[src/rtl/pipe_stage_elastic.sv]
// pipe_stage_elastic
//   Elastic EX->MEM pipeline register with STAGES slots and a valid/ready
//   handshake. Entries advance into empty downstream slots even while the
//   consumer stalls, so bubbles close up. A flush squashes every in-flight
//   entry. Saturating counters record stall and flush cycles.
//
// Ports
//   clk_i, rst_i                 clock, asynchronous active-high reset
//   in_valid_i / in_ready_o      upstream handshake
//   alu_res_i, wr_data_i,
//   rd_addr_i, ctrl_i            incoming payload
//   flush_i                      squash all entries on this edge
//   out_valid_o / out_ready_i    downstream handshake
//   alu_res_o, wr_data_o,
//   rd_addr_o, ctrl_o            last-slot payload (ctrl_o zero when invalid)
//   occupancy_o                  registered count of valid slots
//   stall_cnt_o, flush_cnt_o     saturating performance counters
module pipe_stage_elastic #(
  parameter int DATA_W = 32,
  parameter int ADDR_W = 5,
  parameter int CTRL_W = 4,
  parameter int STAGES = 1,
  parameter int CNT_W  = 16
) (
  input  logic              clk_i,
  input  logic              rst_i,
  input  logic              in_valid_i,
  output logic              in_ready_o,
  input  logic [DATA_W-1:0] alu_res_i,
  input  logic [DATA_W-1:0] wr_data_i,
  input  logic [ADDR_W-1:0] rd_addr_i,
  input  logic [CTRL_W-1:0] ctrl_i,
  input  logic              flush_i,
  output logic              out_valid_o,
  input  logic              out_ready_i,
  output logic [DATA_W-1:0] alu_res_o,
  output logic [DATA_W-1:0] wr_data_o,
  output logic [ADDR_W-1:0] rd_addr_o,
  output logic [CTRL_W-1:0] ctrl_o,
  output logic [2:0]        occupancy_o,
  output logic [CNT_W-1:0]  stall_cnt_o,
  output logic [CNT_W-1:0]  flush_cnt_o
);

  logic [STAGES-1:0] valid_q, valid_d;
  logic [DATA_W-1:0] alu_res_q [STAGES];
  logic [DATA_W-1:0] alu_res_d [STAGES];
  logic [DATA_W-1:0] wr_data_q [STAGES];
  logic [DATA_W-1:0] wr_data_d [STAGES];
  logic [ADDR_W-1:0] rd_addr_q [STAGES];
  logic [ADDR_W-1:0] rd_addr_d [STAGES];
  logic [CTRL_W-1:0] ctrl_q    [STAGES];
  logic [CTRL_W-1:0] ctrl_d    [STAGES];
  logic [2:0]        occupancy_q, occupancy_d;
  logic [CNT_W-1:0]  stall_cnt_q, stall_cnt_d;
  logic [CNT_W-1:0]  flush_cnt_q, flush_cnt_d;

  // mv[k] means slot k hands its entry onward this cycle.
  logic [STAGES-1:0] mv;
  logic              in_ready;
  logic              accept;

  // Move chain resolved from the output end backwards: a slot can take a new
  // entry if it is empty or its own entry is leaving.
  always_comb begin
    mv = '0;
    mv[STAGES-1] = valid_q[STAGES-1] & out_ready_i;
    for (int k = STAGES - 1; k >= 1; k--) begin
      mv[k-1] = valid_q[k-1] & (~valid_q[k] | mv[k]);
    end
    // Flush discards whatever is accepted, so upstream is never held off.
    in_ready = ~valid_q[0] | mv[0] | flush_i;
    accept   = in_valid_i & in_ready;
  end

  // Next state: a slot that loads takes its upstream payload; a slot that is
  // vacated without a replacement drops its valid bit but keeps its payload.
  always_comb begin
    valid_d   = valid_q;
    alu_res_d = alu_res_q;
    wr_data_d = wr_data_q;
    rd_addr_d = rd_addr_q;
    ctrl_d    = ctrl_q;

    if (accept) begin
      valid_d[0]   = 1'b1;
      alu_res_d[0] = alu_res_i;
      wr_data_d[0] = wr_data_i;
      rd_addr_d[0] = rd_addr_i;
      ctrl_d[0]    = ctrl_i;
    end else if (mv[0]) begin
      valid_d[0] = 1'b0;
    end

    for (int k = 1; k < STAGES; k++) begin
      if (mv[k-1]) begin
        valid_d[k]   = 1'b1;
        alu_res_d[k] = alu_res_q[k-1];
        wr_data_d[k] = wr_data_q[k-1];
        rd_addr_d[k] = rd_addr_q[k-1];
        ctrl_d[k]    = ctrl_q[k-1];
      end else if (mv[k]) begin
        valid_d[k] = 1'b0;
      end
    end

    if (flush_i) begin
      valid_d = '0;
    end

    occupancy_d = '0;
    for (int k = 0; k < STAGES; k++) begin
      occupancy_d = occupancy_d + 3'(valid_d[k]);
    end

    stall_cnt_d = stall_cnt_q;
    if (valid_q[STAGES-1] && !out_ready_i && stall_cnt_q != '1) begin
      stall_cnt_d = stall_cnt_q + CNT_W'(1);
    end

    flush_cnt_d = flush_cnt_q;
    if (flush_i && flush_cnt_q != '1) begin
      flush_cnt_d = flush_cnt_q + CNT_W'(1);
    end
  end

  always_ff @(posedge clk_i or posedge rst_i) begin
    if (rst_i) begin
      valid_q     <= '0;
      occupancy_q <= '0;
      stall_cnt_q <= '0;
      flush_cnt_q <= '0;
      for (int k = 0; k < STAGES; k++) begin
        alu_res_q[k] <= '0;
        wr_data_q[k] <= '0;
        rd_addr_q[k] <= '0;
        ctrl_q[k]    <= '0;
      end
    end else begin
      valid_q     <= valid_d;
      occupancy_q <= occupancy_d;
      stall_cnt_q <= stall_cnt_d;
      flush_cnt_q <= flush_cnt_d;
      for (int k = 0; k < STAGES; k++) begin
        alu_res_q[k] <= alu_res_d[k];
        wr_data_q[k] <= wr_data_d[k];
        rd_addr_q[k] <= rd_addr_d[k];
        ctrl_q[k]    <= ctrl_d[k];
      end
    end
  end

  assign in_ready_o  = in_ready;
  assign out_valid_o = valid_q[STAGES-1];
  assign alu_res_o   = alu_res_q[STAGES-1];
  assign wr_data_o   = wr_data_q[STAGES-1];
  assign rd_addr_o   = rd_addr_q[STAGES-1];
  assign ctrl_o      = valid_q[STAGES-1] ? ctrl_q[STAGES-1] : '0;
  assign occupancy_o = occupancy_q;
  assign stall_cnt_o = stall_cnt_q;
  assign flush_cnt_o = flush_cnt_q;

endmodule

[config.mk]
export PLATFORM = ihp-sg13g2
export DESIGN_NAME = pipe_stage_elastic
export DESIGN_NICKNAME = d
export VERILOG_FILES = /design/src/rtl/pipe_stage_elastic.sv
export SDC_FILE = /design/constraint.sdc
export NUM_CORES = 1
export LEC_CHECK = 0
export ABC_AREA = 1
export BUFFER_PORTS_ARGS = -buffer_cell sg13g2_buf_2
export CORE_MARGIN = 24
export CORE_UTILIZATION = 50
export DETAILED_ROUTE_END_ITERATION = 10
export GPL_TIMING_DRIVEN = 0
export PLACE_DENSITY_LB_ADDON = 0.1
export SYNTH_ARGS = -nofsm -noshare
export SYNTH_HDL_FRONTEND = slang
export SYNTH_SLANG_ARGS = --single-unit
[constraint.sdc]
create_clock -name clk_i -period 2.7 [get_ports clk_i]
set_input_delay 0.27 -clock clk_i [delete_from_list [all_inputs] [get_ports clk_i]]
set_output_delay 0.27 -clock clk_i [all_outputs]
set_load 0.03 [all_outputs]
==> flow_metrics.env, run 1 <==
export IMPL_metal4_length_um=223
export IMPL_finClkSkew_ns=0.00295
export IMPL_clock_sinks=106
export IMPL_yosys_warnings=1
export IMPL_grt_max_degree=17
export IMPL_postCtsSetupBuffers=0
export IMPL_cts_tree="built"
export IMPL_final_cell_mix="buf_2, dfrbpq_1, mux2_1, nand2_1, buf_1"
export IMPL_rows=33
export IMPL_postSynthAreaPerCell_um2=21.5
export IMPL_min_to="wr_data_o[7]"
export IMPL_drive_gt1_frac=0.349
export IMPL_num_io_pins=188
export IMPL_dr_wl_metal3_um=8270
export IMPL_p_int_w=0.00302
export IMPL_num_vias=3457
export IMPL_viasPerCell=5.50
export IMPL_setup_ws_ns=0.558
export IMPL_fp_dieArea_mm2=0.0314
export IMPL_design_area_mm2=0.0107
export IMPL_htreeDepth=4
export IMPL_powerDensity_mw_per_mm2=358
export IMPL_start_util=0.518
export IMPL_area_growth_synth_to_final_pct=27.9
export IMPL_dp_hpwl_um=15900
export IMPL_fanout_violations=1
export IMPL_hold_buffers=0
export IMPL_clock_tree_buffer_depth=2
export IMPL_clkPwrFrac=0.217
export IMPL_grt_overflow_total=0
export IMPL_drtIter0Drc=165
export IMPL_antenna_found_initial=0
export IMPL_violations="max-fanout violations"
export IMPL_clock_fmax_ghz=0.467
export IMPL_synthTopCellsByArea="dfrbpq_1, mux2_1, nand2_1"
export IMPL_p_leak_nw=413
export IMPL_cts_buffers_inserted=17
export IMPL_tightest_slew_ns=0.263
export IMPL_critPathLaunchType="flop"
export IMPL_synthCells=388
export IMPL_min_from="wr_data_i[7]"
export IMPL_yosysSeqAreaShare=0.622
export IMPL_rr_worst_depth=13
export IMPL_cts_reportedPaths_clkPinSlew_ns=0.04
export IMPL_layout_commonest_cell="buf_2"
export IMPL_die_h_um=177
export IMPL_synthDistinctLibCells=20
export IMPL_hold_path_cell_count=2
export IMPL_hold_path_class="primary input to flop"
export IMPL_rr_startpoint="stall_cnt_o[0]"
export IMPL_grt_pass1_wl_um=28000
export IMPL_min_period_over_period=0.793
export IMPL_ctsResizeCount=0
export IMPL_firstDrtPassIters=4
export IMPL_die_x_um=177
export IMPL_p_seq_frac=0.625
export IMPL_first_global_vias=3759
export IMPL_power_share_switching=0.210
export IMPL_nWellTaps=0
export IMPL_grt_usage=0.0818
export IMPL_worstPathArrival_ns=2.36
export IMPL_endpoint_kind="flop"
export IMPL_status="complete, but fails checks"
export IMPL_route_detailed_wl_per_inst_um=30.5
export IMPL_maxCapViolations=0
export IMPL_combPwrFrac=0.158
export IMPL_drv_slew=0
export IMPL_pre_cts_ws_ns=0.560
export IMPL_worstSetupPathType="flop to flop"
export IMPL_setup_violations=0
export IMPL_drt_wl_total_um=19100
export IMPL_drtAntennaViolNets=0
export IMPL_io_buffer_count=184
export IMPL_p_switching_w=0.000802
export IMPL_synth_top_cell_by_area="dfrbpq_1"
export IMPL_synth_seq_cells=106
export IMPL_critPathMaxFanout=8
export IMPL_netlist_area_mm2=0.00835
export IMPL_regToRegEndpoint="stall_cnt_o[2]"
export IMPL_nets=702
export IMPL_peakVddDrop_mv=5.12
export IMPL_core_mm2=0.0161
export IMPL_wl_metal2_um=10600
export IMPL_antenna_cells=0
export IMPL_rsz0062_at_grt="false"
export IMPL_timing_final_crit_period_ns=2.14
export IMPL_insertion_delay_ns=0.34
export IMPL_drcViolationCount=0
export IMPL_max_slew_margin_rel=0.895
export IMPL_required_ns=2.92
export IMPL_root_buffer="buf_4"
export IMPL_place_area_mm2=0.0103
export IMPL_yosys_area_top_type_share=0.622
export IMPL_ff2ff_setup_slack_ns=0.56
export IMPL_timing_final_hold_violations=0
export IMPL_gp_congestion=0.594
export IMPL_hold_ws_ns=0.123
==> synth_stat cells <==
cell and number:
buf_4 3, nand2_1 66, nand4_1 3, nor3_2 6, nand3_1 34, inv_1 26
xnor2_1 9, nor3_1 3, a21oi_1 7, tielo 1, nor2b_1 9, nand2_2 6
mux2_1 73, buf_8 2, dfrbpq_1 106, nor2b_2 1, buf_1 14, xor2_1 6
o21ai_1 6, nor2_1 7
==> area by class of cell <==
| type | instances | area, um^2 |
|---|---|---|
| fill | 780 | 5420 |
| tie | 2 | 14.5 |
| inverter | 26 | 142 |
| clock buffer | 17 | 392 |
| buffer | 19 | 192 |
| sequential | 106 | 5190 |
| clock inverter | 6 | 32.7 |
| timing repair buffer | 216 | 1900 |
| multi-input combinational | 236 | 2820 |
==> how the worst max path moves through the flow <==
stage	from	to	slack (ns)	cells after the start
finish	stall_cnt_o[0]	stall_cnt_o[2]	0.56	13
global route	flush_cnt_o[1]	flush_cnt_o[5]	0.31	12
CTS	stall_cnt_o[0]	stall_cnt_o[2]	0.55	13
detailed placement	stall_cnt_o[0]	stall_cnt_o[2]	0.56	13
global placement	rst_i	flush_cnt_o[5]	-0.33	2
floorplan	rst_i	alu_res_o[0]	0.40	1
==> power groups by stage <==
stage	Sequential (W)	Combinational, W	Clock, W
4_1_cts	0.00239	0.000611	0.000849
3_5_place_dp	0.00241	0.000610	0
5_1_grt	0.00240	0.000647	0.000905
6_report	0.00239	0.000603	0.000828
3_3_place_gp	0.00242	0.000587	0
2_1_floorplan	0.00257	0.000208	0
==> flip-flops by register name, summed over array words and instances (netlist names) <==
register / flops
occupancy_o: 1
alu_res_o: 32
stall_cnt_o: 16
wr_data_o: 32
rd_addr_o: 5
ctrl_q: 4
flush_cnt_o: 16
==> cell families after synthesis <==
family | synth area share
AO/OA/AOI/OAI | 0.0141
flip-flops | 0.622
other | 0.000869
multiplexers | 0.159
XOR/XNOR | 0.0261
buffers and inverters | 0.0400
AND/OR/NAND/NOR | 0.138
==> layer usage <==
metal / share of wire / up-vias / track usage
Metal5: 0 / - / 0
Metal4: 0.012 / 0 / 0
Metal3: 0.43 / 36 / 0.126
Metal2: 0.56 / 1577 / 0.210
Metal1: - / 1844 / -
==> metrics by stage <==
stage          total power, W  setup TNS [ns]  std cells  utilization
2_1_floorplan         0.00278               0        389            -
3_3_place_gp          0.00301          -33.34        573        0.623
3_5_place_dp          0.00302               0        605        0.637
4_1_cts               0.00385               0        628        0.663
5_1_grt               0.00396               0        628        0.663
6_report              0.00382               0        628        0.663
==> critical path, cell delays in order (launching register included) <==
cell      delay, ns
dfrbpq_1       0.24
nand2_2        0.10
nor3_2         0.16
nand4_1        0.26
nor3_2         0.19
nand3_1        0.23
nor3_2         0.18
nand3_1        0.11
buf_4          0.11
nand2_2        0.06
buf_8          0.09
buf_1          0.16
nand2_1        0.08
nand2_1        0.05
Note: power is estimated with default switching activity, not from simulation.
==> inputs of run 2 (changes only) <==
- ABC_AREA: 1 -> 0
- CORE_UTILIZATION: 50 -> 49
- clock period: 2.7 -> 2 ns (I/O delays scaled with it)
==> run 2 against run 1 <==
Compared with the run above: the flow still finishes with violations (max-fanout violations); utilization fell by 1.8 points; largest cell class unchanged; clock skew rose by 0.0029 ns; fmax rose by 30%; worst hold slack got worse by 0.090 ns; sequential power rose by 38%; combinational power rose by 44%; power rose by 38%.
==> flow_metrics.env, run 2 <==
export IMPL_status="complete, but fails checks"
export IMPL_violations="max-fanout violations"
export IMPL_postCtsSetupBuffers=0
export IMPL_min_from="flush_i"
export IMPL_critPathLaunchType="flop"
export IMPL_synthCells=327
export IMPL_cts_reportedPaths_clkPinSlew_ns=0.04
export IMPL_core_mm2=0.0159
export IMPL_clock_tree_buffer_depth=2
export IMPL_htreeDepth=4
export IMPL_maxCapViolations=0
export IMPL_clkPwrFrac=0.209
export IMPL_grt_usage=0.0769
export IMPL_antenna_cells=0
export IMPL_hold_path_class="primary input to flop"
export IMPL_p_switching_w=0.00114
export IMPL_start_util=0.500
export IMPL_p_int_w=0.00415
export IMPL_max_slew_margin_rel=0.840
export IMPL_num_vias=3144
export IMPL_grt_overflow_total=0
export IMPL_tightest_slew_ns=0.402
export IMPL_place_area_mm2=0.00981
export IMPL_path_buf_inv=4
export IMPL_critPathMaxFanout=8
export IMPL_power_share_switching=0.215
export IMPL_firstDrtPassIters=4
export IMPL_slowest_delay_ns=0.27
export IMPL_final_cell_mix="buf_2, dfrbpq_1, mux2_1, buf_1, a21oi_1"
export IMPL_worstSetupPathType="flop to flop"
export IMPL_synth_most_common_cell="dfrbpq_1"
export IMPL_synth_seq_cells=106
export IMPL_rr_startpoint="occupancy_o[0]"
export IMPL_finalSetupTns_ns=0
export IMPL_grt_pass1_wl_um=25800
export IMPL_root_buffer="buf_4"
export IMPL_hold_path_cell_count=2
export IMPL_yosysSeqAreaShare=0.654
export IMPL_finClkSkew_ns=0.00582
export IMPL_die_h_um=175
export IMPL_synth_top_cell_by_area="dfrbpq_1"
export IMPL_regToRegEndpoint="wr_data_o[8]"
export IMPL_synth_ff_type="dfrbpq_1"
export IMPL_ctsResizeCount=0
export IMPL_first_global_vias=3562
export IMPL_p_leak_nw=422
export IMPL_fp_dieArea_mm2=0.0307
export IMPL_route_detailed_wl_per_inst_um=31.3
export IMPL_dp_hpwl_um=14400
export IMPL_required_ns=2.22
export IMPL_drtIter0Drc=112
export IMPL_rsz0062_at_grt="false"
export IMPL_rows=33
export IMPL_timing_final_hold_violations=0
export IMPL_ff2ff_setup_slack_ns=0.35
export IMPL_cts_tree="built"
export IMPL_area_growth_synth_to_final_pct=29.0
export IMPL_gp_congestion=0.602
export IMPL_postSynthAreaPerCell_um2=24.3
export IMPL_io_buffer_count=185
export IMPL_drtAntennaViolNets=0
export IMPL_endpoint_kind="flop"
export IMPL_cts_buffers_inserted=17
export IMPL_powerDensity_mw_per_mm2=517
export IMPL_viasPerCell=5.59
export IMPL_yosys_area_top_type_share=0.654
export IMPL_design_area_mm2=0.0102
export IMPL_drcViolationCount=0
export IMPL_drive_gt1_frac=0.384
export IMPL_path_cells="nor2b_1 > nand2_1 > nand2_1 > buf_2 > buf_1 > buf_2 > buf_1 > mux2_1"
export IMPL_hold_buffers=0
export IMPL_worstPathArrival_ns=1.87
export IMPL_synthDistinctLibCells=28
export IMPL_timing_final_crit_period_ns=1.65
export IMPL_clock_fmax_ghz=0.607
export IMPL_drt_wl_total_um=17600
export IMPL_netlist_area_mm2=0.00793
export IMPL_nets=636
export IMPL_cp_top_family="buffers and inverters"
export IMPL_insertion_delay_ns=0.34
export IMPL_setup_violations=0
export IMPL_p_seq_frac=0.627
export IMPL_num_io_pins=188
export IMPL_min_to="occupancy_o[0]"
export IMPL_nWellTaps=0
export IMPL_antenna_found_initial=0
export IMPL_layout_commonest_cell="buf_2"
export IMPL_netlist_top_cells_count="dfrbpq_1, mux2_1, a21oi_1"
export IMPL_min_period_over_period=0.824
export IMPL_fanout_violations=1
export IMPL_slowest_stage="dfrbpq_1"
export IMPL_peakVddDrop_mv=3.10
export IMPL_yosys_warnings=1
export IMPL_grt_max_degree=17
export IMPL_drv_slew=0
export IMPL_combPwrFrac=0.164
export IMPL_rr_worst_depth=8
export IMPL_die_x_um=175
export IMPL_clock_sinks=106
export IMPL_synthTopCellsByArea="dfrbpq_1, mux2_1, a21oi_1"
-- run 2: metrics by stage --
step	util	setup WS [ns]	hold slack [ns]	instances	total power (W)
floorplan	-	0.664	0.253	328	0.00384
global placement	0.606	0.270	0.284	513	0.00420
detailed placement	0.618	0.325	0.290	539	0.00422
CTS	0.645	0.321	0.0240	562	0.00533
global route	0.645	0.168	0.00932	562	0.00549
finish	0.645	0.353	0.0332	562	0.00529
-- run 2: cell type report --
type / instances / area [um^2]
Multi-Input combinational cell: 197 / 2570
Inverter: 12 / 67.1
Clock inverter: 6 / 32.7
Sequential cell: 106 / 5190
Tie cell: 2 / 14.5
Clock buffer: 17 / 392
Fill cell: 772 / 5630
Buffer: 11 / 94.3
Timing Repair Buffer: 211 / 1870
-- run 2: worst max path at each step --
stage                              start       endpoint  slack, ns  cells after the start
final                     occupancy_o[0]   wr_data_o[8]       0.35                      8
after global routing      occupancy_o[0]   wr_data_o[0]       0.17                      8
after CTS                 occupancy_o[0]   wr_data_o[1]       0.32                      8
after detailed placement  occupancy_o[0]   wr_data_o[1]       0.33                      8
after global placement             rst_i  alu_res_o[22]       0.27                      2
after floorplan                    rst_i   alu_res_o[0]       0.66                      1
-- run 2: power groups by stage --
stage / logic, W / clock network [W] / registers (W)
detailed placement: 0.000882 / 0 / 0.00334
global route: 0.000931 / 0.00121 / 0.00334
CTS: 0.000882 / 0.00113 / 0.00332
global placement: 0.000855 / 0 / 0.00334
floorplan: 0.000261 / 0 / 0.00358
finish: 0.000866 / 0.00111 / 0.00331
-- run 2: logic make-up (layout without fill, tap and decap cells) --
family,Yosys count,after routing,share of synthesized area
buffers and inverters,23,257,0.0201
muxes,77,77,0.176
xor gates and xnor gates,11,11,0.0201
DFF,106,106,0.654
AOI/OAI and AO/OA,25,25,0.0295
other,1,2,0.000915
and+or+nand+nor,84,84,0.0988
-- run 2: metal layers --
layer,GRT usage,routed length [um]
Metal5,0,0
Metal2,0.184,9070
Metal3,0.129,8370
Metal4,0,123
==> inputs of run 3 (changes only) <==
- CORE_UTILIZATION: 49 -> 45
- clock period: 2 -> 1.5 ns (I/O delays scaled with it)
==> run 3 against run 2 <==
Compared with the run above: the flow still finishes with violations (max-fanout violations); utilization rose by 3.2 points; global-route usage is 0.36 points higher; critical endpoint is now wr_data_o[10]; clock power is 34% higher; first-iteration DRC count rose by 58%; cell count rose by 14%; fmax rose by 20%; largest cell class unchanged; combinational power is 51% higher; power rose by 37%; sequential power grew 34%; cell area up 13%; critical path depth is the same; flip-flop and latch count is the same.
==> flow_metrics.env, run 3 (synthesis gave the netlist of run 2 again) <==
export IMPL_critPathMaxFanout=8
export IMPL_die_x_um=181
export IMPL_setup_violations=0
export IMPL_grt_overflow_total=0
export IMPL_critPathLaunchType="flop"
export IMPL_drt_wl_total_um=20400
export IMPL_timing_final_hold_violations=0
export IMPL_finClkSkew_ns=0.00248
export IMPL_startpoint="occupancy_o[0]"
export IMPL_p_switching_w=0.00158
export IMPL_num_io_pins=188
export IMPL_min_from="out_ready_i"
export IMPL_power_w=0.00723
export IMPL_p_seq_frac=0.613
export IMPL_power_share_switching=0.219
export IMPL_required_ns=1.72
export IMPL_first_global_vias=3789
export IMPL_clock_fmax_ghz=0.730
export IMPL_drtIter0Drc=177
export IMPL_regToRegEndpoint="wr_data_o[10]"
export IMPL_drcViolationCount=0
export IMPL_drv_slew=0
export IMPL_antenna_cells=0
export IMPL_endpoint_kind="flop"
export IMPL_ff2ff_setup_slack_ns=0.13
export IMPL_htreeDepth=4
export IMPL_clock_sinks=106
export IMPL_place_inst=540
export IMPL_drtAntennaViolNets=0
export IMPL_io_buffer_count=185
export IMPL_rows=34
export IMPL_combPwrFrac=0.181
export IMPL_final_cells=642
export IMPL_antenna_found_initial=0
export IMPL_final_util=0.677
export IMPL_nets=716
export IMPL_die_h_um=181
export IMPL_route_detailed_wl_per_inst_um=31.8
export IMPL_tightest_slew_ns=0.404
export IMPL_gp_congestion=0.604
export IMPL_num_vias=3513
export IMPL_timing_final_crit_period_ns=1.37
export IMPL_area_growth_synth_to_final_pct=45.3
export IMPL_p_leak_nw=449
export IMPL_rsz0062_at_grt="false"
export IMPL_worstPathArrival_ns=1.59
export IMPL_fanout_violations=1
export IMPL_min_period_over_period=0.914
export IMPL_clock_tree_buffer_depth=2
export IMPL_p_int_w=0.00565
export IMPL_hold_path_class="primary input to flop"
export IMPL_status="complete, but fails checks"
export IMPL_viasPerCell=5.47
export IMPL_start_util=0.466
export IMPL_grt_pass1_wl_um=29200
export IMPL_violations="max-fanout violations"
export IMPL_cts_tree="built"
export IMPL_peakVddDrop_mv=3.90
export IMPL_drive_gt1_frac=0.352
export IMPL_rr_startpoint="occupancy_o[0]"
export IMPL_root_buffer="buf_4"
export IMPL_maxCapViolations=0
export IMPL_cts_reportedPaths_clkPinSlew_ns=0.04
export IMPL_max_slew_margin_rel=0.839
export IMPL_final_cell_mix="buf_2, dfrbpq_1, mux2_1, dlygate4sd3_1, buf_1"
export IMPL_hold_path_cell_count=4
export IMPL_nWellTaps=0
export IMPL_grt_max_degree=17
export IMPL_core_mm2=0.0170
export IMPL_rr_worst_depth=8
export IMPL_powerDensity_mw_per_mm2=628
export IMPL_worstSetupPathType="flop to flop"
export IMPL_layout_commonest_cell="buf_2"
export IMPL_crit_end="wr_data_o[10]"
export IMPL_insertion_delay_ns=0.33
export IMPL_firstDrtPassIters=4
export IMPL_grt_usage=0.0805
export IMPL_cts_buffers_inserted=17
export IMPL_dp_hpwl_um=15000
export IMPL_clkPwrFrac=0.207
export IMPL_fp_dieArea_mm2=0.0327
==> run 3: cell types whose count changed in the layout (fill, tap and decap cells not counted), sizes merged <==
cell	previous run	this run
dlygate4sd3	0	75
buf	239	244
==> run 3: worst max-delay path, stage by stage, from the launching register on <==
cell	delay, ns
dfrbpq_2	0.23
nor2b_1	0.16
nand2_1	0.10
nand2_1	0.05
buf_2	0.10
buf_4	0.14
buf_2	0.11
buf_2	0.15
mux2_1	0.20
==> run 3: area by class of cell <==
| class | instances | area, um^2 |
|---|---|---|
| Tie cell | 2 | 14.5 |
| Multi-Input combinational cell | 197 | 2570 |
| Clock buffer | 17 | 392 |
| Buffer | 11 | 94.3 |
| Fill cell | 749 | 5500 |
| Inverter | 12 | 67.1 |
| Clock inverter | 6 | 32.7 |
| Sequential cell | 106 | 5190 |
| Timing Repair Buffer | 291 | 3160 |
==> run 3: worst min path at each step <==
stage	to
5_1_grt	stall_cnt_o[0]
2_1_floorplan	occupancy_o[0]
6_report	stall_cnt_o[0]
3_3_place_gp	flush_cnt_o[3]
4_1_cts	wr_data_o[9]
3_5_place_dp	flush_cnt_o[3]
==> run 3: power groups by stage <==
stage	logic (W)	registers (W)	clock network (W)
5_1_grt	0.00139	0.00447	0.00163
3_5_place_dp	0.00117	0.00447	0
6_report	0.00131	0.00443	0.00149
2_1_floorplan	0.000348	0.00477	0
3_3_place_gp	0.00114	0.00446	0
4_1_cts	0.00127	0.00443	0.00154
==> run 3: per-layer routing <==
metal   wire length, um  vias up  part of all wire  GRT usage
Metal5                0        -                 0          0
Metal4              119        0            0.0058   0.000812
Metal3             9070       26              0.44      0.130
Metal2            11200     1632              0.55      0.199
Metal1                -     1855                 -          -
==> run 3: repair_timing <==
item,4_1_cts,5_1_grt
pin swaps,0,1
hold buffers,56,19
resized for setup,8,2
setup buffers,0,4
gates cloned,0,0
hold endpoints to repair,55,19
setup endpoints to repair,56,57
==> run 3: per-stage QoR <==
step	hold WS [ns]	TNS (ns)	setup slack [ns]	cell area [um^2]
2_1_floorplan	0.203	0	0.171	7940
4_1_cts	0.000141	0	0.00574	11200
3_3_place_gp	0.284	-18.33	-0.195	9620
6_report	0.0536	0	0.129	11500
3_5_place_dp	0.292	-9.19	-0.205	9820
5_1_grt	0.0352	0	0.0217	11500
